--- config.mk ---
export PLATFORM = ihp-sg13g2
export DESIGN_NAME = simmem_release_scheduler
export DESIGN_NICKNAME = d
export VERILOG_FILES = /design/src/rtl/simmem_release_scheduler.sv
export SDC_FILE = /design/constraint.sdc
export NUM_CORES = 1
export LEC_CHECK = 0
export ABC_AREA = 0
export BUFFER_PORTS_ARGS = -buffer_cell sg13g2_buf_2
export CAP_MARGIN = 20
export CORE_ASPECT_RATIO = 1.1
export CORE_UTILIZATION = 46
export CTS_BUF_LIST = sg13g2_buf_4 sg13g2_buf_8
export DETAILED_ROUTE_END_ITERATION = 12
export HOLD_SLACK_MARGIN = 0.08
export PLACE_DENSITY = 0.65
export SYNTH_ARGS = -nofsm -noshare
export SYNTH_HDL_FRONTEND = slang
export SYNTH_SLANG_ARGS = --single-unit
--- constraint.sdc ---
create_clock -name clk_i -period 2.2 [get_ports clk_i]
set_clock_uncertainty 0.05 [all_clocks]
set_input_delay 0.11 -clock clk_i [delete_from_list [all_inputs] [get_ports clk_i]]
set_output_delay 0.11 -clock clk_i [all_outputs]
set_load 0.01 [all_outputs]
--- src/rtl/simmem_release_scheduler.sv ---
// Round-robin release scheduler: picks one releasable delay-bank entry at a time
// and offers its index downstream on a valid/ready handshake.
module simmem_release_scheduler #(
   parameter int unsigned NumEntries = 16,
   parameter int unsigned IdxWidth   = $clog2(NumEntries),
   parameter int unsigned CntWidth   = 16
) (
   input  logic                  clk_i,
   input  logic                  rst_ni,
   input  logic [NumEntries-1:0] release_en_i,
   input  logic                  enable_i,
   output logic                  out_valid_o,
   input  logic                  out_ready_i,
   output logic [IdxWidth-1:0]   out_idx_o,
   output logic [NumEntries-1:0] address_released_onehot_o,
   output logic [CntWidth-1:0]   grant_cnt_o,
   input  logic                  clear_cnt_i
);

   typedef enum logic {
      IDLE,
      OFFER
   } state_e;

   state_e                state_q;
   logic [IdxWidth-1:0]   rr_ptr_q;

   logic                  hs;
   logic [NumEntries-1:0] cur_onehot;
   logic [NumEntries-1:0] eligible;
   logic [IdxWidth-1:0]   next_ptr;
   logic [IdxWidth-1:0]   search_base;
   logic [IdxWidth-1:0]   pos;
   logic [IdxWidth-1:0]   sel_idx;
   logic                  sel_found;

   assign hs = out_valid_o & out_ready_i;

   always_comb begin
      cur_onehot            = '0;
      cur_onehot[out_idx_o] = 1'b1;
   end

   // The entry being released still shows up in release_en_i this cycle.
   assign eligible = release_en_i & ~(hs ? cur_onehot : '0);

   assign next_ptr = (out_idx_o == IdxWidth'(NumEntries - 1)) ? '0
                                                              : out_idx_o + IdxWidth'(1);

   // After a handshake the search already starts past the entry being released.
   assign search_base = hs ? next_ptr : rr_ptr_q;

   always_comb begin
      sel_found = 1'b0;
      sel_idx   = '0;
      pos       = '0;
      for (int unsigned i = 0; i < NumEntries; i++) begin
         pos = IdxWidth'((32'(search_base) + i) % NumEntries);
         if (!sel_found && eligible[pos]) begin
            sel_found = 1'b1;
            sel_idx   = pos;
         end
      end
   end

   assign address_released_onehot_o = hs ? cur_onehot : '0;

   always_ff @(posedge clk_i) begin
      if (!rst_ni) begin
         state_q     <= IDLE;
         out_valid_o <= 1'b0;
         out_idx_o   <= '0;
         rr_ptr_q    <= '0;
         grant_cnt_o <= '0;
      end else begin
         if (clear_cnt_i) begin
            grant_cnt_o <= '0;
         end else if (hs && (grant_cnt_o != '1)) begin
            grant_cnt_o <= grant_cnt_o + CntWidth'(1);
         end

         case (state_q)
            IDLE: begin
               if (enable_i && sel_found) begin
                  out_idx_o   <= sel_idx;
                  out_valid_o <= 1'b1;
                  state_q     <= OFFER;
               end
            end
            OFFER: begin
               if (hs) begin
                  rr_ptr_q <= next_ptr;
                  if (enable_i && sel_found) begin
                     out_idx_o <= sel_idx;
                  end else begin
                     out_valid_o <= 1'b0;
                     state_q     <= IDLE;
                  end
               end
            end
            default: begin
               out_valid_o <= 1'b0;
               state_q     <= IDLE;
            end
         endcase
      end
   end

endmodule

==> flow_summary.yaml, run 1 <==
logic_synthesis:
  yosysWarnings: 1
  ys.flop_type: "dfrbpq_1"
  yosys.area.top_type: "dfrbpq_1"
  syn_inst: 524
  synthTopCellsByArea: "dfrbpq_1, mux4_1, mux2_1"
  ys_ff_latch: 26
  syn_area_um2: 7074
  yosysSeqAreaShare_pct: 18.00
  avgSynthCellArea_um2: 13.50
  synth.top_cell.area_share_pct: 18.00
  synth.distinct_cells: 38
worst_setup_path:
  crit_top_cell: "buf_8"
  worstPathMaxFanout: 8
  required_ns: 2.23
  setup.worst_path.start: "out_valid_o$_SDFFE_PN0P_"
  arrival_ns: 2.61
  path_buf_inv: 6
  cp_top_family: "buffers and inverters"
  worst_setup_path_end_kind: "flip-flop"
  r2r-start: "out_valid_o$_SDFFE_PN0P_"
  crit_type: "flip-flop to flip-flop"
  slowest_stage: "or4_1"
  critical_path.max_stage_delay_ns: 0.26
  critPathLaunchType: "flip-flop"
  path_cells: "and2_2 -> buf_8 -> o21ai_1 -> buf_2 -> buf_8 -> mux4_1 -> mux2_1 -> nor2b_2 -> a21o_1 -> or4_1 -> nor4_2 -> buf_2 -> a221oi_1 -> buf_4 -> buf_8 -> o21ai_1 -> a21oi_2"
timing:
  hold_viol: 0
  fin_ws_ns: -0.3848
  fmax_mhz: 386.9
  rsz0062_at_grt: "true"
  fin_crit_ns: 2.585
  maxSlewViolCount: 0
  hold_ws_ns: 0.1123
  relSlewSlack_pct: 88.11
  tightest_slew_ns: 0.2981
  setup_viol: 7
  post-route-period-util_pct: 117.5
  drv_fanout: 0
clocking:
  htree_levels: 2
  cts_tree: "done"
  root_buffer: "buf_4"
  clk_latency_ns: 0.19
  clk_pin_slew_ns: 0.05
  numCtsBuffers: 5
  cts.path.max_buffers: 2
  cts.sinks: 26
global_routing:
  antenna_found_initial: 0
  grt_max_degree: 9
  grt_pass1_wl_um: 32030
  grtUsageTotal_pct: 10.94
  grt_pass1_vias: 4846
  grt_overflow: 0
floorplan:
  num_tap_cells: 0
  rows: 34
  die_area_um2: 25290
  die_h_um: 165.1
  coreArea_um2: 15110
  ios: 58
  start_util_pct: 46.81
  die_x_um: 153.2
placement:
  gp_congestion: 0.6045
  dpl_worst_slack_ns: -0.3661
  dpl.hpwl_um: 16920
  io_buffers: 57
route:
  routed_wl_um: 20690
  wl_metal2_um: 10690
  first_iter_violations: 424
  ant_nets: 0
  route.detailed.drc: 0
  wl_metal3_um: 8097
  dr_wl_metal4_um: 1855
  drt-vias-per-instance: 6.165
  first_pass_iters: 5
  wire_per_inst_um: 25.54
  num_vias: 4994
power_and_ir_drop:
  ir_worst_vdd_v: 0.005754
  sequentialPowerShare_pct: 35.9
  sw_frac_of_total_pct: 34.17
  p_int_uw: 1217
  p_leak_uw: 0.4050
  p_per_area_nw_per_um2: 194.4
  combPwrFrac_pct: 54.0
  p_switching_uw: 631.9
  pwr-share-clk_pct: 10.2
cells_and_area:
  multi_input_area_um2: 5206
  syn2layout_area_growth_pct: 34.50
  nets: 830
  fillers: 811
  num_antenna_cells: 0
  drive_gt1_share_pct: 17.90
  seqCellArea_um2: 1281
job:
  maxCapViolCount: 0
min_path:
  hp-start: "clear_cnt_i"
  hp-class: "input pin to flip-flop"
outcome:
  status: "finished with violations"
  failed_checks: "setup timing"
==> tightest hold or removal path, delay by kind of cell <==
family / cells / cell delay, ns
AOI/OAI and AO/OA: 1 / 0.05
buffers and inverters: 1 / 0.06
and+or+nand+nor: 1 / 0.10
==> per-layer routing <==
metal | global-route usage (%) | part of all wire (%)
Metal5 | 0.05583 | 0.24
Metal4 | 1.010 | 9.0
Metal3 | 15.00 | 39
Metal2 | 29.92 | 52
==> synthesized netlist by cell type (9+ instances only) <==
master    number
nor3_1        10
dfrbpq_1      26
and3_1         9
nor2b_1        9
mux4_1        21
a21oi_1       44
nand2_1       50
o21ai_1       40
nand4_1       11
buf_2         13
buf_4          9
and2_1        17
inv_1         18
buf_1         22
a221oi_1      14
xnor2_1       12
mux2_1        39
nor2_1        54
nand3_1       24
a21o_1        14
xor2_1        14
==> power groups by stage <==
stage               Clock, uW  Combinational (uW)  Sequential, uW
detailed placement          0                 909             672
finish                    188                 998             663
global placement            0                 886             671
global route              208                1070             663
CTS                       194                 957             662
floorplan                   0                 589             670
==> repair_timing <==
| item | CTS | global route |
|---|---|---|
| hold buffers | 1 | 0 |
| cloned | 0 | 0 |
| endpoints found under the hold margin | 5 | 0 |
| pin swaps | 23 | 13 |
| resized for setup | 15 | 17 |
| setup endpoints to repair | 6 | 7 |
| setup buffers | 44 | 8 |
==> state kept, by name (all words and copies together) (netlist names) <==
register / count
grant_cnt_o: 16
state_q: 1
rr_ptr_q: 4
out_idx_o: 4
out_valid_o: 1
==> path summary, 6_finish.rpt <==
check                                       to  depth (start not counted)  slack, ns
hold / removal    grant_cnt_o[11]$_SDFFE_PP0P_                          3       0.11
setup reg to reg     out_idx_o[2]$_SDFFE_PN0P_                         17      -0.38
setup / recovery     out_idx_o[2]$_SDFFE_PN0P_                         17      -0.38
hold reg to reg   grant_cnt_o[15]$_SDFFE_PP0P_                          2       0.29
==> area by class of cell <==
type                    count  share of cell area, %
inverters                  18                  1.030
clock inverters             3                 0.1716
tie cells                  26                  1.983
multi-input cells         429                  54.71
clock buffers               5                 0.7628
repair buffers            303                  27.88
flip-flops and latches     26                  13.46
==> cell families after synthesis <==
kind of cell           count (synthesis)  share of synthesized area [%]
AO/OA/AOI/OAI                        118                          17.23
XOR/XNOR                              26                          5.335
buffers and inverters                 68                          9.156
flip-flops                            26                          18.00
multiplexers                          60                          21.31
other                                  1                         0.1026
AND/OR/NAND/NOR                      225                          28.85
==> metrics by stage <==
stage / utilization (%) / area, um2 / TNS [ns] / cells / power [uW]
after global routing: 62.95 / 9515 / -2.963 / 810 / 1942
after CTS: 62.61 / 9462 / -1.548 / 810 / 1814
final: 62.95 / 9515 / -2.073 / 810 / 1849
after global placement: 59.23 / 8952 / -1.292 / 758 / 1558
after floorplan: - / 7319 / -0.5010 / 549 / 1260
after detailed placement: 59.23 / 8952 / -1.786 / 758 / 1581
==> cell usage in the layout, fill, tap and decap left out, types with 2 or more instances in the layout <==
cell type,instances
dfrbpq_2,4
nor2_1,53
or2_1,5
a21o_1,14
a22oi_1,3
nand4_1,11
a221oi_1,14
nor2_2,2
or4_1,5
nand2_2,2
a21oi_2,8
dfrbpq_1,22
and4_1,3
o21ai_1,40
nor2b_2,3
mux4_1,21
and3_1,9
xnor2_1,12
inv_1,21
nor4_2,5
buf_8,14
and2_1,17
nand3_1,24
tiehi,26
nand3b_1,5
nor4_1,2
buf_4,12
xor2_1,14
nor2b_1,8
nand2b_1,7
nand2_1,50
mux2_1,38
a21oi_1,39
buf_2,91
buf_1,190
nor3_1,10
(Power assumes the default switching activity.)
==> inputs of run 2 (changes only) <==
==> constraint.sdc (replaced) <==
create_clock -name clk_i -period 2.2 [get_ports clk_i]
set_clock_uncertainty 0.05 [all_clocks]
set_input_delay 0.22 -clock clk_i [delete_from_list [all_inputs] [get_ports clk_i]]
set_output_delay 0.22 -clock clk_i [all_outputs]
set_load 0.01 [all_outputs]
==> flow_summary.yaml, run 2 (synthesis gave the netlist of run 1 again) <==
cells_and_area:
  mostFrequentLayoutCells: "buf_1, buf_2, nor2_1, nand2_1, o21ai_1"
  num_antenna_cells: 0
  mostFrequentLayoutCell: "buf_1"
  fillers: 860
  largest_register_ffs: 16
  top_regs: "grant_cnt_o (16), out_idx_o (4), rr_ptr_q (4)"
  syn2layout_area_growth_pct: 32.80
  drive_gt1_share_pct: 17.28
  nets: 814
  regMostFlops: "grant_cnt_o"
route:
  routed_wl_um: 19900
  first_pass_iters: 5
  ant_nets: 0
  num_vias: 4931
  drt-vias-per-instance: 6.218
  first_iter_violations: 429
  wire_per_inst_um: 25.10
  route.detailed.drc: 0
worst_setup_path:
  r2r_cells: 13
  worstPathMaxFanout: 8
  r2r-start: "out_valid_o$_SDFFE_PN0P_"
  worst_setup_path_end_kind: "flip-flop"
  worstReg2RegEnd: "out_idx_o[2]$_SDFFE_PN0P_"
  setup.worst_path.start: "out_valid_o$_SDFFE_PN0P_"
  required_ns: 2.22
  critPathLaunchType: "flip-flop"
  crit_type: "flip-flop to flip-flop"
  endpoint: "out_idx_o[2]$_SDFFE_PN0P_"
  r2r_slack_ns: -0.32
  arrival_ns: 2.54
floorplan:
  die_h_um: 165.1
  start_util_pct: 46.81
  num_tap_cells: 0
  rows: 34
  die_x_um: 153.2
  die_area_um2: 25290
  coreArea_um2: 15110
  ios: 58
clocking:
  numCtsBuffers: 5
  cts.path.max_buffers: 2
  root_buffer: "buf_4"
  cts.sinks: 26
  cts_tree: "done"
  clk_pin_slew_ns: 0.05
  htree_levels: 2
  cts.hold.buffers_added: 0
  clk_latency_ns: 0.19
placement:
  io_buffers: 57
  dpl.hpwl_um: 16660
  dpl_worst_slack_ns: -0.2993
  gp_congestion: 0.5848
timing:
  fmax_mhz: 396.8
  setup_viol: 6
  relSlewSlack_pct: 87.68
  hold_ws_ns: 0.1863
  fin_ws_ns: -0.3204
  post-route-period-util_pct: 114.6
  fin_crit_ns: 2.520
  maxSlewViolCount: 0
  tightest_slew_ns: 0.3089
  rsz0062_at_grt: "true"
  hold_viol: 0
  drv_fanout: 0
  tns_ns: -1.361
outcome:
  failed_checks: "setup timing"
  status: "finished with violations"
power_and_ir_drop:
  ir_worst_vdd_v: 0.003010
  p_per_area_nw_per_um2: 195.1
  power_uw: 1833
  p_leak_uw: 0.4045
min_path:
  hp-start: "rst_ni"
  hp-class: "input pin to flip-flop"
global_routing:
  grt_max_degree: 9
  grt_pass1_wl_um: 30530
  grt_pass1_vias: 4630
  grt_overflow: 0
  antenna_found_initial: 0
  grtUsageTotal_pct: 10.37
job:
  maxCapViolCount: 0
## run 2: cell count changes in the layout (fill, tap and decap cells not counted), moves of 2 or more
cell,previous run,this run
mux2_2,1,3
nand2_1,50,47
buf_4,12,10
buf_2,91,77
mux2_1,38,36
nand2_2,2,5
## run 2: routing by layer
| metal | global-route usage, % | wire length (um) | vias to the layer above |
|---|---|---|---|
| Metal3 | 14.46 | 7860 | 299 |
| Metal1 | - | - | 2434 |
| Metal4 | 0.7858 | 1736 | 0 |
| Metal2 | 28.31 | 10310 | 2198 |
| Metal5 | 0 | 0 | - |
## run 2: worst max-delay path, stage by stage, from the launching register on
cell	delay, ns
dfrbpq_2	0.22
and2_2	0.14
o21ai_1	0.22
buf_8	0.15
mux4_1	0.25
mux2_1	0.14
nor2b_2	0.09
a21o_1	0.13
or4_1	0.28
buf_1	0.10
nor4_1	0.29
a21oi_1	0.13
and4_1	0.14
a21oi_2	0.07
## run 2: per-stage QoR
stage          cell area [um2]  util [%]  cells
3_5_place_dp              8978     59.40    758
5_1_grt                   9395     62.16    793
4_1_cts                   9192     60.82    777
6_report                  9395     62.16    793
2_1_floorplan             7343         -    549
3_3_place_gp              8978     59.40    758
## run 2: layout make-up
type                            instances  area (um2)  share of cell area, %
Inverter                               18       97.98                  1.043
Clock buffer                            5       72.58                 0.7725
Tie cell                               26       188.7                  2.008
Sequential cell                        26        1283                  13.65
Multi-Input combinational cell        429        5216                  55.52
Clock inverter                          2       10.89                 0.1159
Timing Repair Buffer                  287        2526                  26.88
## run 2: worst min path at each step
stage,to,cells past startpoint,slack (ns)
3_3_place_gp,grant_cnt_o[14]$_SDFFE_PP0P_,2,0.26
2_1_floorplan,grant_cnt_o[11]$_SDFFE_PP0P_,2,0.26
3_5_place_dp,grant_cnt_o[14]$_SDFFE_PP0P_,2,0.27
4_1_cts,out_idx_o[2]$_SDFFE_PN0P_,3,0.18
6_report,out_idx_o[3]$_SDFFE_PN0P_,3,0.19
5_1_grt,out_idx_o[3]$_SDFFE_PN0P_,3,0.19
## run 2: what timing repair did
action	in CTS	in global routing
gates resized for setup	11	17
setup endpoints to repair	6	6
pin swaps	18	25
endpoints found under the hold margin	0	0
setup buffers	13	19
## run 2: power breakdown
part           internal, uW  switching, uW  total (uW)
registers               655           15.1         670
logic                   467            506         973
clock network          86.9            103         190
total                  1210            624        1830
